This design was run with a modified .lib file in place of the original IHP SG13G2 PDK's. Gate delays, capacitances and power were changed (see the excerpt below), so these are not the results of the original IHP SG13G2. The PDK's .lef, .gds and wire RC files are unchanged.

===== config.mk =====
export PLATFORM = ihp-sg13g2
export DESIGN_NAME = demux_tdm4_flat
export DESIGN_NICKNAME = d
export VERILOG_FILES = /design/src/rtl/demux_tdm4_if.sv /design/src/rtl/demux_tdm4.sv /design/src/flat_wrapper.sv
export SDC_FILE = /design/constraint.sdc
export NUM_CORES = 1
export LEC_CHECK = 0
export ABC_AREA = 1
export BUFFER_PORTS_ARGS = -buffer_cell sg13g2_buf_4
export CAP_MARGIN = 0
export CELL_PAD_IN_SITES_DETAIL_PLACEMENT = 2
export CELL_PAD_IN_SITES_GLOBAL_PLACEMENT = 2
export CORE_MARGIN = 17
export CORE_UTILIZATION = 38
export DETAILED_ROUTE_END_ITERATION = 10
export LIB_FILES = /design/modified/sg13g2_stdcell_typ_1p20V_25C.lib
export PLACE_DENSITY_LB_ADDON = 0.15
export SLEW_MARGIN = 15
export SYNTH_ARGS = -nofsm -noshare
export SYNTH_HDL_FRONTEND = slang
export SYNTH_SLANG_ARGS = --single-unit
export TNS_END_PERCENT = 50

===== constraint.sdc =====
create_clock -name clk -period 0.8 [get_ports clk]
set_input_delay 0.16 -clock clk [delete_from_list [all_inputs] [get_ports clk]]
set_output_delay 0.16 -clock clk [all_outputs]
set_load 0.01 [all_outputs]

===== src/rtl/demux_tdm4_if.sv =====
// Bus bundle for the four-channel TDM demultiplexer: serial input side plus word outputs.
// The error pulse is only present when DEMUX_SYNC_ERR_EN is defined.
interface demux_tdm4_if #(
  parameter int unsigned WIDTH = 8
);
  logic             enable;
  logic             dato;
  logic             sync;
  logic [WIDTH-1:0] A;
  logic [WIDTH-1:0] B;
  logic [WIDTH-1:0] C;
  logic [WIDTH-1:0] D;
  logic [1:0]       selector;
  logic             listo;
`ifdef DEMUX_SYNC_ERR_EN
  logic             error;

  modport master (
    output enable, dato, sync,
    input  A, B, C, D, selector, listo, error
  );

  modport slave (
    input  enable, dato, sync,
    output A, B, C, D, selector, listo, error
  );
`else
  modport master (
    output enable, dato, sync,
    input  A, B, C, D, selector, listo
  );

  modport slave (
    input  enable, dato, sync,
    output A, B, C, D, selector, listo
  );
`endif
endinterface


===== src/rtl/demux_tdm4.sv =====
// Four-channel bit-interleaved TDM demultiplexer framed by a sync pulse.
// Optional framing-error pulse on resync is enabled by defining DEMUX_SYNC_ERR_EN.
module demux_tdm4 #(
  parameter int unsigned WIDTH = 8
) (
  input  logic         clk,
  input  logic         reset,
  demux_tdm4_if.slave  bus
);

  localparam int unsigned CNT_W = $clog2(4 * WIDTH);
  localparam logic [CNT_W-1:0] LAST = CNT_W'(4 * WIDTH - 1);

  typedef enum logic {
    IDLE,
    RUN
  } state_e;

  state_e           state_q, state_d;
  logic [CNT_W-1:0] count_q, count_d;
  logic [WIDTH-1:0] sh_q [4];
  logic [WIDTH-1:0] sh_d [4];
  logic [WIDTH-1:0] a_q, a_d;
  logic [WIDTH-1:0] b_q, b_d;
  logic [WIDTH-1:0] c_q, c_d;
  logic [WIDTH-1:0] d_q, d_d;
  logic             listo_q, listo_d;
`ifdef DEMUX_SYNC_ERR_EN
  logic             error_q, error_d;
`endif

  logic [1:0] slot;
  assign slot = count_q[1:0];

  // Next-state: frame counting, per-slot shifting, word hand-off and resync.
  always_comb begin
    state_d = state_q;
    count_d = count_q;
    sh_d    = sh_q;
    a_d     = a_q;
    b_d     = b_q;
    c_d     = c_q;
    d_d     = d_q;
    listo_d = 1'b0;
`ifdef DEMUX_SYNC_ERR_EN
    error_d = 1'b0;
`endif

    if (bus.enable) begin
      unique case (state_q)
        IDLE: begin
          if (bus.sync) begin
            state_d = RUN;
            count_d = CNT_W'(1);
            for (int s = 0; s < 4; s++) sh_d[s] = '0;
            sh_d[0] = WIDTH'(bus.dato);
          end
        end
        RUN: begin
          if (bus.sync && (count_q != '0)) begin
            // Resync: drop the partial frame, this bit starts a new one.
            count_d = CNT_W'(1);
            for (int s = 0; s < 4; s++) sh_d[s] = '0;
            sh_d[0] = WIDTH'(bus.dato);
`ifdef DEMUX_SYNC_ERR_EN
            error_d = 1'b1;
`endif
          end else begin
            for (int s = 0; s < 4; s++) begin
              if (2'(s) == slot) sh_d[s] = {sh_q[s][WIDTH-2:0], bus.dato};
            end
            if (count_q == LAST) begin
              count_d = '0;
              a_d     = sh_d[0];
              b_d     = sh_d[1];
              c_d     = sh_d[2];
              d_d     = sh_d[3];
              listo_d = 1'b1;
            end else begin
              count_d = count_q + CNT_W'(1);
            end
          end
        end
        default: begin
          state_d = IDLE;
          count_d = '0;
        end
      endcase
    end
  end

  always_ff @(posedge clk) begin
    if (reset) begin
      state_q <= IDLE;
      count_q <= '0;
      for (int s = 0; s < 4; s++) sh_q[s] <= '0;
      a_q     <= '0;
      b_q     <= '0;
      c_q     <= '0;
      d_q     <= '0;
      listo_q <= 1'b0;
`ifdef DEMUX_SYNC_ERR_EN
      error_q <= 1'b0;
`endif
    end else begin
      state_q <= state_d;
      count_q <= count_d;
      for (int s = 0; s < 4; s++) sh_q[s] <= sh_d[s];
      a_q     <= a_d;
      b_q     <= b_d;
      c_q     <= c_d;
      d_q     <= d_d;
      listo_q <= listo_d;
`ifdef DEMUX_SYNC_ERR_EN
      error_q <= error_d;
`endif
    end
  end

  // count is zero in IDLE, so the slot of the next bit is always its low two bits.
  assign bus.A        = a_q;
  assign bus.B        = b_q;
  assign bus.C        = c_q;
  assign bus.D        = d_q;
  assign bus.selector = count_q[1:0];
  assign bus.listo    = listo_q;
`ifdef DEMUX_SYNC_ERR_EN
  assign bus.error    = error_q;
`endif

endmodule


===== src/flat_wrapper.sv =====
// flat-port wrapper written by rule: the top's interface ports become plain ports
module demux_tdm4_flat 
#(
  parameter int unsigned WIDTH = 8
)
  (clk, reset, bus_enable, bus_dato, bus_sync, bus_A, bus_B, bus_C, bus_D, bus_selector, bus_listo);
  demux_tdm4_if #(.WIDTH(WIDTH)) bus_i ();
  input  logic clk;
  input  logic reset;
  input wire logic [$bits(bus_i.enable)-1:0] bus_enable;
  input wire logic [$bits(bus_i.dato)-1:0] bus_dato;
  input wire logic [$bits(bus_i.sync)-1:0] bus_sync;
  output wire logic [$bits(bus_i.A)-1:0] bus_A;
  output wire logic [$bits(bus_i.B)-1:0] bus_B;
  output wire logic [$bits(bus_i.C)-1:0] bus_C;
  output wire logic [$bits(bus_i.D)-1:0] bus_D;
  output wire logic [$bits(bus_i.selector)-1:0] bus_selector;
  output wire logic [$bits(bus_i.listo)-1:0] bus_listo;
  assign bus_i.enable = bus_enable;
  assign bus_i.dato = bus_dato;
  assign bus_i.sync = bus_sync;
  assign bus_A = bus_i.A;
  assign bus_B = bus_i.B;
  assign bus_C = bus_i.C;
  assign bus_D = bus_i.D;
  assign bus_selector = bus_i.selector;
  assign bus_listo = bus_i.listo;
  demux_tdm4 #(.WIDTH(WIDTH)) u_core (.clk(clk), .reset(reset), .bus(bus_i));
endmodule

===== ihp-sg13g2_excerpts/config.mk =====
# Excerpt of ihp-sg13g2/config.mk
# A value set with ?= is a default, which the design's own settings replace.
export DONT_USE_CELLS += \
sg13g2_lgcp_1 \
sg13g2_sighold \
sg13g2_slgcp_1 \
sg13g2_dfrbp_2
export IO_PLACER_V ?= Metal2
export IO_PLACER_H ?= Metal3
export MIN_ROUTING_LAYER    ?= Metal2
export MAX_ROUTING_LAYER    ?= Metal5

===== ihp-sg13g2_excerpts/tech.lef =====
# Excerpt of ihp-sg13g2/lef/sg13g2_tech.lef
LAYER Metal1
  TYPE ROUTING ;
  DIRECTION HORIZONTAL ;
  PITCH 0.42 ;
  WIDTH 0.16 ;
END Metal1
LAYER Metal2
  TYPE ROUTING ;
  DIRECTION VERTICAL ;
  PITCH 0.48 ;
  WIDTH 0.20 ;
END Metal2
LAYER Metal3
  TYPE ROUTING ;
  DIRECTION HORIZONTAL ;
  PITCH 0.42 ;
  WIDTH 0.20 ;
END Metal3
LAYER Metal4
  TYPE ROUTING ;
  DIRECTION VERTICAL ;
  PITCH 0.48 ;
  WIDTH 0.20 ;
END Metal4
LAYER Metal5
  TYPE ROUTING ;
  DIRECTION HORIZONTAL ;
  PITCH 0.42 ;
  WIDTH 0.20 ;
END Metal5
# Excerpt of ihp-sg13g2/lef/sg13g2_stdcell.lef
SITE CoreSite
  CLASS CORE ;
  SIZE 0.48 BY 3.78 ;
END CoreSite

===== ihp-sg13g2_excerpts/setRC.tcl =====
# Excerpt of ihp-sg13g2/setRC.tcl
# Resistance in kohm and capacitance in pF, per um of wire. Final timing uses extracted values instead.
set_layer_rc -layer Metal2 -resistance 2.53519E-03 -capacitance 1.69121E-04
set_layer_rc -layer Metal3 -resistance 1.54329E-03 -capacitance 1.82832E-04
set_layer_rc -layer Metal4 -resistance 6.31424E-04 -capacitance 1.66454E-04
set_layer_rc -layer Metal5 -resistance 6.84051E-04 -capacitance 8.57431E-05
set_wire_rc -signal -resistance 2.07259E-03 -capacitance 1.73072E-04
set_wire_rc -clock -resistance 2.48603E-03 -capacitance 1.44812E-04

===== ihp-sg13g2_excerpts/modified/cells.lib =====
/* modified .lib: these are not the original PDK's values */
/* Excerpt of the modified library that the flow read. Cells: for some kinds of gate, the type with
   the most total area after synthesis (run 1). It also covers part of the worst setup path after
   synthesis (run 1). Some of that path's arcs have their delay table, with only the index points
   near the path's slews and loads. Further tables are examples, with their first few index points
   only. Everything else is left out. */
/* /design/modified/sg13g2_stdcell_typ_1p20V_25C.lib (modified) */
library (sg13g2_stdcell_typ_1p20V_25C) {
  delay_model : table_lookup;
  capacitive_load_unit (1,pf);
  leakage_power_unit : "1pW";
  time_unit : "1ns";
  voltage_unit : "1V";
  input_threshold_pct_fall : 50;
  input_threshold_pct_rise : 50;
  nom_voltage : 1.2;
  output_threshold_pct_fall : 50;
  output_threshold_pct_rise : 50;
  slew_lower_threshold_pct_fall : 20;
  slew_lower_threshold_pct_rise : 20;
  slew_upper_threshold_pct_fall : 80;
  slew_upper_threshold_pct_rise : 80;
  power_lut_template (POWER_7x7ds1) {
    variable_1 : input_transition_time;
    variable_2 : total_output_net_capacitance;
  }
  lu_table_template (TIMING_DELAY_7x7ds1) {
    variable_1 : input_net_transition;
    variable_2 : total_output_net_capacitance;
  }
  power_lut_template (passive_POWER_7x1ds1) {
    variable_1 : input_transition_time;
  }
  cell (sg13g2_a21oi_1) {
    area : 9.072;
    cell_leakage_power : 83.5682;
    pin (Y) {
      direction : "output";
      function : "!((A1*A2)+B1)";
      max_capacitance : 0.3;
      timing () {
        related_pin : "A1";
        timing_sense : negative_unate;
        timing_type : combinational;
        cell_rise (TIMING_DELAY_7x7ds1) {
          index_1 ("0.0186, 0.0966, 0.174");
          index_2 ("0.001, 0.0234");
          values ( \
            "0.0272079, 0.103648", \
            "0.0421357, 0.122474", \
            "0.0503072, 0.138302" \
          );
        }
      }
      internal_power () {
        related_pin : "B1";
        rise_power (POWER_7x7ds1) {
          index_1 ("0.0186, 0.0966");
          index_2 ("0.001, 0.0234");
          values ( \
            "0.00191816, 0.00230087", \
            "0.00186732, 0.00208801" \
          );
        }
      }
    }
    pin (A1) {
      direction : "input";
      capacitance : 0.0022303;
    }
    pin (A2) {
      direction : "input";
      capacitance : 0.00225662;
    }
    pin (B1) {
      direction : "input";
      capacitance : 0.00212993;
    }
  }
  cell (sg13g2_buf_1) {
    area : 7.2576;
    cell_leakage_power : 67.2934;
    pin (X) {
      direction : "output";
      function : "A";
      max_capacitance : 0.3;
    }
    pin (A) {
      direction : "input";
      capacitance : 0.00169754;
    }
  }
  cell (sg13g2_buf_4) {
    area : 14.5152;
    pin (X) {
      direction : "output";
      function : "A";
      max_capacitance : 1.2;
      timing () {
        related_pin : "A";
        timing_sense : positive_unate;
        timing_type : combinational;
        cell_fall (TIMING_DELAY_7x7ds1) {
          index_1 ("0.0186, 0.0966, 0.174");
          index_2 ("0.001, 0.0936");
          values ( \
            "0.0362179, 0.0734547", \
            "0.0579102, 0.0957319", \
            "0.0722245, 0.111256" \
          );
        }
      }
    }
    pin (A) {
      direction : "input";
      capacitance : 0.00277661;
    }
  }
  cell (sg13g2_dfrbpq_1) {
    area : 48.9888;
    cell_leakage_power : 316.52;
    pin (Q) {
      direction : "output";
      function : "IQ";
      max_capacitance : 0.3;
      timing () {
        related_pin : "CLK";
        timing_sense : non_unate;
        timing_type : rising_edge;
        cell_rise (TIMING_DELAY_7x7ds1) {
          index_1 ("0.0186, 0.0966, 0.174");
          index_2 ("0.001, 0.0234");
          values ( \
            "0.0859716, 0.121856", \
            "0.106636, 0.142836", \
            "0.120754, 0.156888" \
          );
        }
      }
    }
    pin (CLK) {
      direction : "input";
      capacitance : 0.00235423;
      internal_power () {
        rise_power (passive_POWER_7x1ds1) {
          index_1 ("0.0186, 0.0966");
          values ( \
            "0.0118201, 0.0114067" \
          );
        }
      }
    }
    pin (D) {
      direction : "input";
      capacitance : 0.00120668;
    }
    pin (RESET_B) {
      direction : "input";
      capacitance : 0.00432366;
    }
    ff (IQ,IQN) {
      clear : "RESET_B'";
      clocked_on : "CLK";
      next_state : "D";
    }
  }
  cell (sg13g2_inv_1) {
    area : 5.4432;
    cell_leakage_power : 56.0728;
    pin (Y) {
      direction : "output";
      function : "!(A)";
      max_capacitance : 0.3;
      timing () {
        related_pin : "A";
        timing_sense : negative_unate;
        timing_type : combinational;
        cell_rise (TIMING_DELAY_7x7ds1) {
          index_1 ("0.0186, 0.0966");
          index_2 ("0.001, 0.0234");
          values ( \
            "0.0111049, 0.0458443", \
            "0.02151, 0.0687847" \
          );
        }
      }
    }
    pin (A) {
      direction : "input";
      capacitance : 0.00266673;
    }
  }
  cell (sg13g2_nand2_1) {
    area : 7.2576;
    pin (Y) {
      direction : "output";
      function : "!(A*B)";
      max_capacitance : 0.3;
      timing () {
        related_pin : "B";
        timing_sense : negative_unate;
        timing_type : combinational;
        cell_fall (TIMING_DELAY_7x7ds1) {
          index_1 ("0.0186, 0.0966, 0.174");
          index_2 ("0.001, 0.0234");
          values ( \
            "0.032256, 0.117921", \
            "0.0549188, 0.151855", \
            "0.0680535, 0.18065" \
          );
        }
      }
    }
    pin (A) {
      direction : "input";
      capacitance : 0.00187585;
    }
    pin (B) {
      direction : "input";
      capacitance : 0.00193578;
    }
  }
  cell (sg13g2_nand3_1) {
    area : 9.072;
    cell_leakage_power : 54.0546;
    pin (Y) {
      direction : "output";
      function : "!(A*B*C)";
      max_capacitance : 0.3;
      timing () {
        related_pin : "C";
        timing_sense : negative_unate;
        timing_type : combinational;
        cell_fall (TIMING_DELAY_7x7ds1) {
          index_1 ("0.0186, 0.0966");
          index_2 ("0.001, 0.0234, 0.039");
          values ( \
            "0.052579, 0.177112, 0.262608", \
            "0.0762615, 0.205862, 0.291816" \
          );
        }
      }
      internal_power () {
        related_pin : "C";
        rise_power (POWER_7x7ds1) {
          index_1 ("0.0186, 0.0966, 0.174");
          index_2 ("0.001, 0.0234");
          values ( \
            "0.00207225, 0.00208275", \
            "0.00188518, 0.00198874", \
            "0.00193795, 0.00193904" \
          );
        }
      }
    }
    pin (A) {
      direction : "input";
      capacitance : 0.00187185;
    }
    pin (B) {
      direction : "input";
      capacitance : 0.00195617;
    }
    pin (C) {
      direction : "input";
      capacitance : 0.00193646;
    }
  }
  cell (sg13g2_nor2_1) {
    area : 7.2576;
    cell_leakage_power : 59.7049;
    pin (Y) {
      direction : "output";
      function : "!(A+B)";
      max_capacitance : 0.3;
    }
    pin (A) {
      direction : "input";
      capacitance : 0.00237173;
    }
    pin (B) {
      direction : "input";
      capacitance : 0.00227687;
    }
  }
  cell (sg13g2_nor2b_2) {
    area : 12.7008;
    pin (Y) {
      direction : "output";
      function : "!(A+!B_N)";
      max_capacitance : 0.6;
      timing () {
        related_pin : "A";
        timing_sense : negative_unate;
        timing_type : combinational;
        cell_rise (TIMING_DELAY_7x7ds1) {
          index_1 ("0.0186, 0.0966, 0.174");
          index_2 ("0.001, 0.0468, 0.078");
          values ( \
            "0.0264208, 0.143549, 0.221099", \
            "0.0441226, 0.173929, 0.251599", \
            "0.0530648, 0.202807, 0.281585" \
          );
        }
      }
      timing () {
        related_pin : "B_N";
        timing_sense : positive_unate;
        timing_type : combinational;
        cell_rise (TIMING_DELAY_7x7ds1) {
          index_1 ("0.0186, 0.0966");
          index_2 ("0.001, 0.0468, 0.078");
          values ( \
            "0.0675593, 0.184025, 0.261251", \
            "0.100262, 0.216829, 0.294301" \
          );
        }
      }
    }
    pin (A) {
      direction : "input";
      capacitance : 0.00442389;
    }
    pin (B_N) {
      direction : "input";
      capacitance : 0.00209077;
    }
  }
  cell (sg13g2_o21ai_1) {
    area : 9.072;
    cell_leakage_power : 64.5864;
    pin (Y) {
      direction : "output";
      function : "!((A1+A2)*B1)";
      max_capacitance : 0.3;
      timing () {
        related_pin : "A1";
        timing_sense : negative_unate;
        timing_type : combinational;
        cell_rise (TIMING_DELAY_7x7ds1) {
          index_1 ("0.0186, 0.0966");
          index_2 ("0.001, 0.0234");
          values ( \
            "0.0661731, 0.221391", \
            "0.0943948, 0.253472" \
          );
        }
      }
    }
    pin (A1) {
      direction : "input";
      capacitance : 0.00310183;
    }
    pin (A2) {
      direction : "input";
      capacitance : 0.00307335;
    }
    pin (B1) {
      direction : "input";
      capacitance : 0.00295286;
    }
  }
  cell (sg13g2_tiehi) {
    area : 7.2576;
    cell_leakage_power : 47.0335;
    pin (L_HI) {
      direction : "output";
      function : "1";
    }
  }
  cell (sg13g2_xnor2_1) {
    area : 14.5152;
    cell_leakage_power : 153.866;
    pin (Y) {
      direction : "output";
      function : "!(A^B)";
      max_capacitance : 0.3;
      timing () {
        related_pin : "A";
        timing_sense : non_unate;
        timing_type : combinational;
        cell_rise (TIMING_DELAY_7x7ds1) {
          index_1 ("0.0186, 0.0966");
          index_2 ("0.001, 0.0234, 0.039");
          values ( \
            "0.0386212, 0.132355, 0.196206", \
            "0.0581758, 0.155194, 0.219304" \
          );
        }
      }
    }
    pin (A) {
      direction : "input";
      capacitance : 0.0053407;
    }
    pin (B) {
      direction : "input";
      capacitance : 0.00483389;
    }
  }
}

(results with the modified .lib)
==> After elaboration in Yosys (flattened, before gate mapping) <==
Cells that the tools add are included.
{ "op_classes": {"addsub": 1, "n_eq_ne": 5, "mux": 14, "n_bitwise": 3, "n_reduce_logical": 6} }
{ "ops": {"columns": ["cell", "n"], "rows": [
  ["$mux 32", 2],
  ["$pmux 32 s2", 1],
  ["$mux 8", 4],
  ["$mux 5", 3],
  ["$pmux 5 s2", 1],
  ["$add 5x1->5 const B", 1],
  ["$eq 5x5->1 const B", 1],
  ["$reduce_bool 5->1", 1],
  ["$eq 2x2->1 const A", 2],
  ["$reduce_and 4->1", 1],
  ["$reduce_or 4->1", 1],
  ["$mux 1", 3],
  ["$not 1->1", 3],
  ["$eq 1x2->1 const A", 1],
  ["$logic_not 2->1", 1],
  ["$ne 2x2->1 const B", 1],
  ["$reduce_and 2->1", 1],
  ["$logic_and 1x1->1", 1]
]} }
{ "word_totals": {"reg_bits": 71, "in_bits": 5, "out_inout_bits": 35, "wordCells": 40} }

==> Logic depth before layout (Yosys ltp) <==
Gate-level depths: netlist (run 1).
{ "logic_depth": {"depth_word": 4, "ltp_mapped": 9, "depth_no_buf": 6} }

==> Least setup slack after synthesis (run 1) <==
No wires, ideal clock.
{ "synth_timing": {"kind": "reg2reg", "start": "register u_core.count_q[1]", "end": "register u_core.a_q[2], in the netlist u_core.bus.A[2]", "setup_time_ps": 64, "arrival_ps": 527, "required_ps": 736, "slack_ps": 209, "stages_incl_launch_ff": 9, "path_buffers": 3, "synth_period_minus_slack_ps": 591, "path_cell_list": "dfrbpq_1 > nand2_1 > buf_4 > nor2b_2 > nor2b_2 > buf_8 > buf_8 > nand3_1 > a21oi_1"} }
{ "synth_between": {"elab_chain_len": 4, "elab_cells_between_ends": 7, "classes_between": "1 x eq/ne; 1 x mux; 1 x bitwise; 4 x reduce/logical"} }
{ "synth_rtl": {"columns": ["item", "line", "source"], "rows": [
  ["start, declared", "demux_tdm4.sv:20", "logic [CNT_W-1:0] count_q, count_d;"],
  ["start signal, assigned", "demux_tdm4.sv:107", "count_q <= count_d;"],
  ["$reduce_bool 5->1", "demux_tdm4.sv:60", "if (bus.sync && (count_q != '0)) begin"],
  ["$logic_and 1x1->1", "demux_tdm4.sv:60", null],
  ["$not 1->1 (no source line)", null, null],
  ["$reduce_and 4->1 (no source line)", null, null],
  ["end signal, assigned", "demux_tdm4.sv:97", "a_q <= '0;"],
  ["end signal, assigned", "demux_tdm4.sv:109", "a_q <= a_d;"],
  ["end, declared", "demux_tdm4.sv:23", "logic [WIDTH-1:0] a_q, a_d;"]
]} }
Parallel ways exist; a longest one is shown, timed or not.
A chain may end at the register's enable or synchronous reset.

==> Worst setup path after layout (run 1) <==
{ "layout_timing": {"start": "register u_core.count_q[0]", "end": "register u_core.a_q[0], in the netlist u_core.bus.A[0]"} }
The elaborated chain is that of the path after synthesis.

==> Cells and area after synthesis (run 1), for the excerpt's cell types <==
{ "synth_cells_by_type": {"columns": ["lib_cell", "n", "area_um2"], "rows": [
  ["dfrbpq_1", 71, 3478.2],
  ["a21oi_1", 128, 1161.2],
  ["nand3_1", 66, 598.8],
  ["inv_1", 92, 500.8],
  ["nand2_1", 45, 326.6],
  ["nor2_1", 28, 203.2],
  ["buf_1", 24, 174.2],
  ["o21ai_1", 9, 81.6],
  ["nor2b_2", 2, 25.4],
  ["buf_4", 1, 14.5],
  ["xnor2_1", 1, 14.5],
  ["tiehi", 1, 7.3],
  ["types not in the excerpt (7)", 26, 317.5],
  ["all cells", 494, 6903.8]
]} }

==> Slew, load and delay along the worst setup path after synthesis (run 1) <==
No wires, ideal clock.
{ "synth_path_start": {"kind": "reg2reg", "launch_clk_at_ns": 0.0000} }
{ "synth_path_arcs": {"columns": ["lib_cell", "pins", "edge_in_out", "in_slew_ns", "output_load_pF", "arc_delay_ns", "out_arrival_ns"], "rows": [
  ["dfrbpq_1", "CLK->Q", "rise->rise", 0.0000, 0.0154, 0.1041, 0.1041],
  ["nand2_1", "B->Y", "rise->fall", 0.0399, 0.0027, 0.0450, 0.1491],
  ["buf_4", "A->X", "fall->fall", 0.0301, 0.0247, 0.0490, 0.1981],
  ["nor2b_2", "A->Y", "fall->rise", 0.0197, 0.0100, 0.0498, 0.2478],
  ["nor2b_2", "B_N->Y", "rise->rise", 0.0515, 0.0082, 0.0998, 0.3476],
  ["buf_8", "A->X", "rise->rise", 0.0501, 0.0396, 0.0501, 0.3977],
  ["buf_8", "A->X", "rise->rise", 0.0199, 0.0221, 0.0376, 0.4353],
  ["nand3_1", "C->Y", "rise->fall", 0.0143, 0.0022, 0.0582, 0.4935],
  ["a21oi_1", "A1->Y", "fall->rise", 0.0464, 0.0012, 0.0332, 0.5267]
]} }
{ "synth_capture": {"arrival_ns": 0.5267, "required_ns": 0.7357, "slack_ns": 0.2090} }

(results with the modified .lib)
==> results.txt, run 1 <==
routed len/inst: 22.4 um
Longest Clk Path Bufs: 2
CP max-delay cell: dfrbpq_1
crit-path cells: nand2_2 -> nor2b_2 -> nor2b_2 -> buf_1 -> buf_1 -> buf_1 -> a21oi_1 -> inv_1 -> a21oi_1
Min Hold Slack: 0.0904 ns
initial DRC count: 108
post-layout min period: 0.719 ns
flops & latches, synth: 71
worst hold path class: input pin to register
Startpoint Class: register
cts bufs inserted: 17
post-synth top area share: 50.4%
share of cells above drive strength 1: 11.2%
GP Congestion: 0.456
DP HPWL: 11700 um
vias in the first global route: 3703
Max Freq: 1390 MHz
routed vias/inst: 5.20
Nets: 660
failing checks: fanout limit
max incr delay on CP: 0.13 ns
hold buffers post-CTS: 0
total core area: 17800 um^2
Die H: 169 um
1st-pass router iterations: 4
post-synthesis sequential area ratio: 50.4%
initial antenna violation count: 0
number of distinct library cells after synthesis: 19
dpl cell area: 8070 um^2
final worst-path cycle share: 89.9%
number of diodes: 0
# rows: 35
largest net degree at the start of global routing: 17
simple logic cell fraction of the synthesized area: 18.4%
largest family of logic cells by synthesized area: simple AND/OR/NAND/NOR gates
root buffer cell: buf_4
syn_area_per_cell: 14.0 um^2
die width: 169 um
critical path arrival: 0.82 ns
first-pass GRT wire length: 24100 um
outcome: finished, violations left
Filler cells: 1211
post-synthesis mux area share: 0%
port bufs: 39
max-fanout violation count: 1
DR vias: 3441
# setup viols final: 0
Clock Pin Slew Worst Setup and Hold Paths: 0.02 ns
Mapped Area: 6900 um^2
most common cell in the netlist: a21oi_1
Max Slew Vio Count: 0
area delta synth->final: 24.3%
Crit Path Max Fanout: 6
Starting Density: 38.8%
Synth warnings: 1
final core occ: 48.3%
VDD IR-drop max: 14.1 mV
leading area contributor after synthesis: dfrbpq_1
synthesized instance count: 494
top post-synthesis cells by count: 128 x a21oi_1, 92 x inv_1, 71 x dfrbpq_1
ranking of synthesized cells by area: dfrbpq_1 50%, a21oi_1 17%, nand3_1 8.7%
global route overflow: 0
final WL: 14800 um
# DRC: 0
num tapcells: 0
xor and xnor area share after synthesis: 0.210%
die area: 28500 um^2
critical path class: register to register
PwrDens: 1000 nW/um^2
Top Family by Delay on Critical Path: simple AND/OR/NAND/NOR gates
Least-Margin Pin Slew: 0.188 ns
clock latency on the worst-skew pair: 0.16 ns
Worst slew margin: 92.5%
Leakage: 465 nW
complex-gate fraction of the synthesized area: 18.0%
Max Clock Skew: 0.00547 ns
final cell area excluding filler cells: 8580 um^2
Final Hold Viols: 0
Clock H-tree levels: 4
most frequent CP cell: buf_1
CTS Sinks: 71
nature of the critical path endpoint: register
top_reg_cell synth: dfrbpq_1
Req. time, crit path: 0.90 ns
max_cap viols: 0
TritonCTS clock tree: built
global-route usage over all layers: 7.30%
io pins: 40
post-route ant nets: 0
WP buf/inv: 4
## layout by cell type, fill, tap and decap left out, drive strengths merged
cell type and count:
buf 128, nand3 66, nand2b 2, xnor2 1, inv 101, o21ai 9
nor2 32, dfrbpq 71, tiehi 71, nand4 1, a21oi 128, nor3 3
nor2b 4, nand2 45
## flip-flops by register name, indices dropped and copies added (netlist names)
| register | count |
|---|---|
| u_core.bus.A | 8 |
| u_core.state_q | 1 |
| u_core.count_q | 5 |
| u_core.bus.C | 8 |
| u_core.bus.listo | 1 |
| u_core.sh_q | 32 |
| u_core.bus.B | 8 |
| u_core.bus.D | 8 |
## per-layer routing
| metal | wire length, um | global-route usage [%] | share of wire [%] | vias up |
|---|---|---|---|---|
| Metal1 | - | - | - | 1905 |
| Metal5 | 0 | 0 | 0 | - |
| Metal2 | 9030 | 20.1 | 61 | 1522 |
| Metal4 | 54 | 0 | 0.36 | 0 |
| Metal3 | 5720 | 10.2 | 39 | 14 |
## power breakdown
| group | internal [mW] | total, mW | switching, mW |
|---|---|---|---|
| Combinational | 0.127 | 0.370 | 0.243 |
| Clock | 2.07 | 3.01 | 0.939 |
| Sequential | 5.19 | 5.20 | 0.00956 |
| Total | 7.39 | 8.58 | 1.19 |
## cell type report
cell class / instances / area, um^2 / area share, %
multi-input combinational: 291 / 2540 / 29.6
inverter: 92 / 501 / 5.84
clock buffer: 17 / 392 / 4.57
timing repair buffer: 111 / 1110 / 12.9
tie: 71 / 515 / 6.01
clock inverter: 9 / 49.0 / 0.571
sequential: 71 / 3480 / 40.5
## worst register-to-register path: stages, from the launching register on
cell	delay, ns
dfrbpq_1	0.13
nand2_2	0.06
nor2b_2	0.07
nor2b_2	0.10
buf_1	0.07
buf_1	0.07
buf_1	0.06
a21oi_1	0.05
inv_1	0.02
a21oi_1	0.03
## what timing repair did
| action | 4_1_cts | 5_1_grt |
|---|---|---|
| setup buffers | 0 | 7 |
| resized for setup | 0 | 5 |
| endpoints found under the setup margin | 0 | 34 |
## cell families (layout without fill, tap and decap cells)
logic type | Yosys count | after routing
other cells | 1 | 71
flops | 71 | 71
xor+xnor | 1 | 1
buf+inv | 131 | 229
simple gates | 153 | 153
compound gates | 137 | 137
## path summary, 6_finish.rpt
kind                                   startpoint          endpoint  slack [ns]  cells after the start
worst min-delay path                        reset  u_core.bus.listo        0.09                      2
worst min register to register     u_core.state_q    u_core.state_q        0.16                      2
worst max-delay path            u_core.count_q[0]   u_core.bus.A[0]        0.08                      9
worst max register to register  u_core.count_q[0]   u_core.bus.A[0]        0.08                      9
## per-stage QoR
step / setup slack (ns) / cells / power [mW] / TNS [ns]
final: 0.0805 / 662 / 8.58 / 0
after global placement: 0.0656 / 629 / 5.57 / 0
after global routing: -0.00599 / 662 / 8.85 / -0.0111
after detailed placement: 0.0217 / 629 / 5.58 / 0
after CTS: 0.00957 / 655 / 8.63 / 0
after floorplan: 0.209 / 564 / 5.43 / 0
(Power assumes the default switching activity.)
==> inputs of run 2 (changes only) <==
==> constraint.sdc (replaced) <==
create_clock -name clk -period 0.8 [get_ports clk]
set_input_delay 0.04 -clock clk [delete_from_list [all_inputs] [get_ports clk]]
set_output_delay 0.04 -clock clk [all_outputs]
set_load 0.01 [all_outputs]
(results with the modified .lib)
==> run 2 against run 1 <==
The flow still finishes with violations (fanout limit). Clock skew down 0.00097 ns. Cell count shrank 0.91%. Via count rose by 1.2%. Worst setup slack better by 0.0023 ns. Register-to-register slack about the same. Routed wire length about the same. Critical path type unchanged. Largest power group unchanged.
==> results.txt, run 2 (synthesis gave the netlist of run 1 again) <==
# rows: 35 (unchanged)
1st-pass router iterations: 4 (unchanged)
total core area: 17800 um^2 (unchanged)
Gate power share: 4.4% (about the same)
internal power: 7.39 mW (about the same)
Max Slew Vio Count: 0 (unchanged)
Final Hold Viols: 0 (unchanged)
initial antenna violation count: 0 (unchanged)
routed vias/inst: 5.31 (+2.1%)
Die H: 169 um (unchanged)
PwrDens: 1000 nW/um^2 (about the same)
min-delay src: bus_dato
Clock H-tree levels: 4 (unchanged)
initial DRC count: 117 (+8.3%)
Setup TNS: 0 ns (unchanged)
largest net degree at the start of global routing: 17 (unchanged)
clock latency on the worst-skew pair: 0.17 ns (about the same)
Crit Path Max Fanout: 6 (unchanged)
RSZ-0062 raised after global routing: no
commonest non-fill, non-tap cell in the layout: a21oi_1
Worst slew margin: 93.5% (+1.0 points)
post-route ant nets: 0 (unchanged)
failing checks: fanout limit
Largest register FFs: 32 (unchanged)
cts bufs inserted: 17 (unchanged)
max-fanout violation count: 1 (unchanged)
number of diodes: 0 (unchanged)
outcome: finished, violations left
Leakage: 465 nW (about the same)
GP Congestion: 0.457 (+0.26%)
critical path arrival: 0.82 ns (about the same)
Startpoint Class: register
DP HPWL: 11300 um (-3.2%)
port bufs: 39 (unchanged)
# setup viols final: 0 (unchanged)
Min Hold Slack: 0.0561 ns (-0.0343 ns)
max_cap viols: 0 (unchanged)
worst hold path class: input pin to register
setup slack, reg-to-reg: 0.08 ns (about the same)
io pins: 40 (unchanged)
vias in the first global route: 3914 (+5.7%)
Seq pwr share: 60.7% (about the same)
Max Clock Skew: 0.00450 ns (-0.000968 ns)
most frequent cells in the layout: 127 x a21oi_1, 101 x inv_1, 71 x dfrbpq_1, 71 x tiehi, 66 x nand3_1
Req. time, crit path: 0.90 ns (about the same)
global-route usage over all layers: 7.56% (+0.26 points)
dpl cell area: 8050 um^2 (-0.27%)
Clock Pin Slew Worst Setup and Hold Paths: 0.02 ns (about the same)
first-pass GRT wire length: 24800 um (+3.0%)
Top reg by flops: u_core.sh_q
CTS Sinks: 71 (unchanged)
TritonCTS clock tree: built
critical path class: register to register
switching share of power: 13.7% (-0.19 points)
Nets: 654 (-0.91%)
post-layout min period: 0.717 ns (-0.00231 ns)
share of cells above drive strength 1: 11.4% (+0.25 points)
die width: 169 um (unchanged)
NetSw: 1.17 mW (-1.5%)
clock power share: 34.9% (-0.2 points)
final worst-path cycle share: 89.6% (-0.29 points)
nature of the critical path endpoint: register
final WL: 14800 um (about the same)
Least-Margin Pin Slew: 0.162 ns (-0.0262 ns)
Max Freq: 1390 MHz (+0.32%)
Longest Clk Path Bufs: 2 (unchanged)
area delta synth->final: 24.1%
num tapcells: 0 (unchanged)
# DRC: 0 (unchanged)
worst setup path startpoint: u_core.count_q[0]
DR vias: 3481 (+1.2%)
routed len/inst: 22.6 um (+0.89%)
R2R Path Start: u_core.count_q[0]
global route overflow: 0 (unchanged)
final cell area excluding filler cells: 8570 um^2 (-0.17%)
root buffer cell: buf_4
final core occ: 48.2% (-0.082 points)
die area: 28500 um^2 (unchanged)
Starting Density: 38.8% (unchanged)
VDD IR-drop max: 11.4 mV (-19%)
run 2: changes by cell type in the layout (fill, tap and decap cells not counted):
| cell | previous run | this run |
|---|---|---|
| dlygate4sd3_1 | 0 | 3 |
| buf_1 | 62 | 52 |
| buf_2 | 10 | 11 |
run 2: routing by layer:
metal	up-vias	routed length [um]	global-route usage, %	share of wire [%]
Metal1	1890	-	-	-
Metal2	1574	8900	20.9	60
Metal3	17	5680	10.4	38
Metal4	0	215	0.192	1.5
Metal5	-	0	0	0
run 2: power by group through the flow:
stage	Sequential [mW]	Combinational, mW	Clock [mW]
floorplan	5.22	0.213	0
global placement	5.22	0.347	0
detailed placement	5.22	0.358	0
CTS	5.19	0.373	3.05
global route	5.20	0.441	3.19
finish	5.20	0.379	2.99
run 2: worst paths after layout:
kind | cells past startpoint | endpoint
max | 9 | u_core.bus.A[0]
min | 5 | u_core.sh_q[24]
max reg2reg | 9 | u_core.bus.A[0]
min reg2reg | 2 | u_core.sh_q[22]
run 2: area by class of cell:
cell class	instances	area, um^2
Clock buffer	17	392
Clock inverter	9	49.0
Fill cell	1209	9220
Inverter	92	501
Multi-Input combinational cell	291	2540
Sequential cell	71	3480
Tie cell	71	515
Timing Repair Buffer	105	1090
run 2: per-stage QoR:
| step | power, mW | std cells | setup slack, ns |
|---|---|---|---|
| floorplan | 5.43 | 564 | 0.209 |
| global placement | 5.57 | 626 | 0.0484 |
| detailed placement | 5.58 | 626 | 0.00935 |
| CTS | 8.62 | 655 | 0.00255 |
| global route | 8.83 | 656 | 0.0148 |
| finish | 8.56 | 656 | 0.0828 |
run 2: what timing repair did:
item / in CTS / in global routing
hold buffers: 3 / 0
hold endpoints to repair: 5 / 0
resized for setup: 0 / 6
endpoints found under the setup margin: 0 / 32
setup buffers: 0 / 1
run 2: critical path: stages, from the launching register on:
cell	delay [ns]
dfrbpq_1	0.13
nand2_2	0.07
nor2b_2	0.05
nor2b_2	0.10
buf_1	0.08
buf_1	0.07
buf_1	0.07
a21oi_1	0.04
inv_1	0.02
a21oi_1	0.03
==> inputs of run 3 (changes only) <==
--- a/config.mk
+++ b/config.mk
@@ -10,6 +10,7 @@
 export CAP_MARGIN = 0
 export CELL_PAD_IN_SITES_DETAIL_PLACEMENT = 2
 export CELL_PAD_IN_SITES_GLOBAL_PLACEMENT = 2
+export CORE_ASPECT_RATIO = 1.2
 export CORE_MARGIN = 17
 export CORE_UTILIZATION = 38
 export DETAILED_ROUTE_END_ITERATION = 10
(results with the modified .lib)
==> run 3 against run 2 <==
The run still ends with fanout limit unresolved. Final area increased by 4.2%. Routed wire length grew 5.8%. First-iteration DRC count rose by 8.5%. Sequential power barely moved. Register-to-register slack about the same. Global-route usage increased by 0.36 points. Maximum frequency shrank 1.1%. Sequential share of layout area shrank 1.6 points. Critical path depth rose by 1. Utilization up 2.6 points. Power rose by 26%. Worst setup slack lost 0.0080 ns. Critical path type unchanged. Highest routed layer unchanged.
==> results.txt, run 3 (synthesis gave the netlist of run 1 again) <==
area delta synth->final: 29.3%
largest net degree at the start of global routing: 17 (unchanged)
placed cell count: 627 (+0.16%)
crit-path cells: nand2_2 -> nor2b_2 -> nor2b_2 -> buf_2 -> buf_2 -> buf_2 -> buf_2 -> a21oi_1 -> inv_1 -> a21oi_1
Final Hold Viols: 0 (unchanged)
final core occ: 50.8% (+2.6 points)
outcome: finished, violations left
commonest non-fill, non-tap cell in the layout: a21oi_1
1st-pass router iterations: 4 (unchanged)
critical path arrival: 0.80 ns (-0.02 ns)
port bufs: 39 (unchanged)
root buffer cell: buf_8
Nets: 655 (+0.15%)
clock latency on the worst-skew pair: 0.14 ns (-0.03 ns)
initial DRC count: 127 (+8.5%)
Min Hold Slack: 0.0298 ns (-0.0263 ns)
Longest Clk Path Bufs: 2 (unchanged)
num tapcells: 0 (unchanged)
global-route usage over all layers: 7.91% (+0.36 points)
worst hold path class: input pin to register
R2R cell count: 10 (+1)
Leakage: 443 nW (-4.6%)
max-fanout violation count: 1 (unchanged)
RSZ-0062 raised after global routing: no
Req. time, crit path: 0.87 ns (-0.03 ns)
most frequent CP cell: buf_2
die width: 157 um (-7.0%)
most frequent cells in the layout: 127 x a21oi_1, 101 x inv_1, 71 x tiehi
final worst-path cycle share: 90.6% (+1.0 points)
max incr delay on CP: 0.12 ns (about the same)
Hold EP: u_core.state_q
final WL: 15700 um (+5.8%)
R2R Path Start: u_core.count_q[1]
CTS Sinks: 71 (unchanged)
io pins: 40 (unchanged)
DP HPWL: 11600 um (+2.5%)
Startpoint Class: register
WP buf/inv: 5 (+1)
PnR Total Power: 10.8 mW (+26%)
vias in the first global route: 3924 (+0.26%)
Top Family by Delay on Critical Path: buffers and inverters
global route overflow: 0 (unchanged)
dpl cell area: 8070 um^2 (+0.16%)
Layout Cells excl Fill: 657 (+0.15%)
share of cells above drive strength 1: 11.9% (+0.44 points)
Clock H-tree levels: 4 (unchanged)
Setup TNS: 0 ns (unchanged)
Max Freq: 1380 MHz (-1.1%)
WHS Path Cells: 3 (-2)
failing checks: fanout limit
min-delay src: bus_sync
nature of the critical path endpoint: register
CP max-delay cell: dfrbpq_1
initial antenna violation count: 0 (unchanged)
TritonCTS clock tree: built
cts bufs inserted: 17 (unchanged)
pre-CTS setup slack: 0.0103 ns (+0.000932 ns)
setup slack, reg-to-reg: 0.07 ns (about the same)
Final WS setup: 0.0749 ns (-0.00797 ns)
routed vias/inst: 5.48 (+3.3%)
Worst slew margin: 94.5% (+0.98 points)
Reg-to-Reg End: u_core.bus.D[0]
post-layout min period: 0.725 ns (+0.00797 ns)
Clock Pin Slew Worst Setup and Hold Paths: 0.01 ns (about the same)
max_cap viols: 0 (unchanged)
number of diodes: 0 (unchanged)
DR vias: 3602 (+3.5%)
GP Congestion: 0.454 (-0.74%)
VDD IR-drop max: 55.3 mV (+380%)
Die H: 182 um (+7.6%)
final cell area excluding filler cells: 8930 um^2 (+4.2%)
post-route ant nets: 0 (unchanged)
Top reg by flops: u_core.sh_q
# rows: 38 (+8.6%)
critical path class: register to register
Max Clock Skew: 0.00438 ns (-0.000122 ns)
first-pass GRT wire length: 25900 um (+4.4%)
Max Slew Vio Count: 0 (unchanged)
Crit Path Max Fanout: 8 (+2)
routed len/inst: 23.8 um (+5.6%)
Least-Margin Pin Slew: 0.137 ns (-0.0246 ns)
total core area: 17600 um^2 (-1.1%)
# setup viols final: 0 (unchanged)
Starting Density: 39.3% (+0.44 points)
# DRC: 0 (unchanged)
PwrDens: 1210 nW/um^2 (+21%)
die area: 28500 um^2 (+0.13%)
Largest register FFs: 32 (unchanged)
run 3: area by class of cell:
| type | count | area [um^2] |
|---|---|---|
| multi-input combinational | 291 | 2540 |
| fill | 1175 | 8650 |
| tie | 71 | 515 |
| clock inverter | 9 | 49.0 |
| clock buffer | 17 | 749 |
| timing repair buffer | 106 | 1090 |
| sequential | 71 | 3480 |
| inverter | 92 | 501 |
run 3: worst max path at each step:
stage	from	end	slack, ns	cells after the start
after floorplan	u_core.count_q[1]	u_core.bus.A[2]	0.21	8
after global placement	u_core.count_q[0]	u_core.bus.D[2]	0.05	7
after detailed placement	u_core.count_q[0]	u_core.bus.D[6]	0.01	9
after CTS	u_core.count_q[0]	u_core.bus.D[6]	0.009	7
after global routing	u_core.count_q[1]	u_core.bus.C[0]	0.0008	10
final	u_core.count_q[1]	u_core.bus.D[0]	0.07	10
run 3: tightest hold or removal path: stages:
cell and delay (ns):
buf_4 0.04, a21oi_1 0.05, nor2_1 0.02
run 3: repair_timing:
action | 4_1_cts | 5_1_grt
setup endpoints to repair | 5 | 49
pin swaps | 0 | 1
setup buffers | 2 | 0
endpoints found under the hold margin | 3 | 0
hold buffers | 2 | 0
resized for setup | 0 | 5
run 3: layer usage:
layer	routed length (um)	GRT usage, %	up-vias
Metal1	-	-	1900
Metal2	9150	21.6	1637
Metal3	6080	11.0	65
Metal4	412	0.0924	0
Metal5	0	0	-
run 3: power by group:
part | internal (mW) | switching [mW]
registers | 5.19 | 0.0106
logic | 0.124 | 0.250
clock network | 4.08 | 1.12
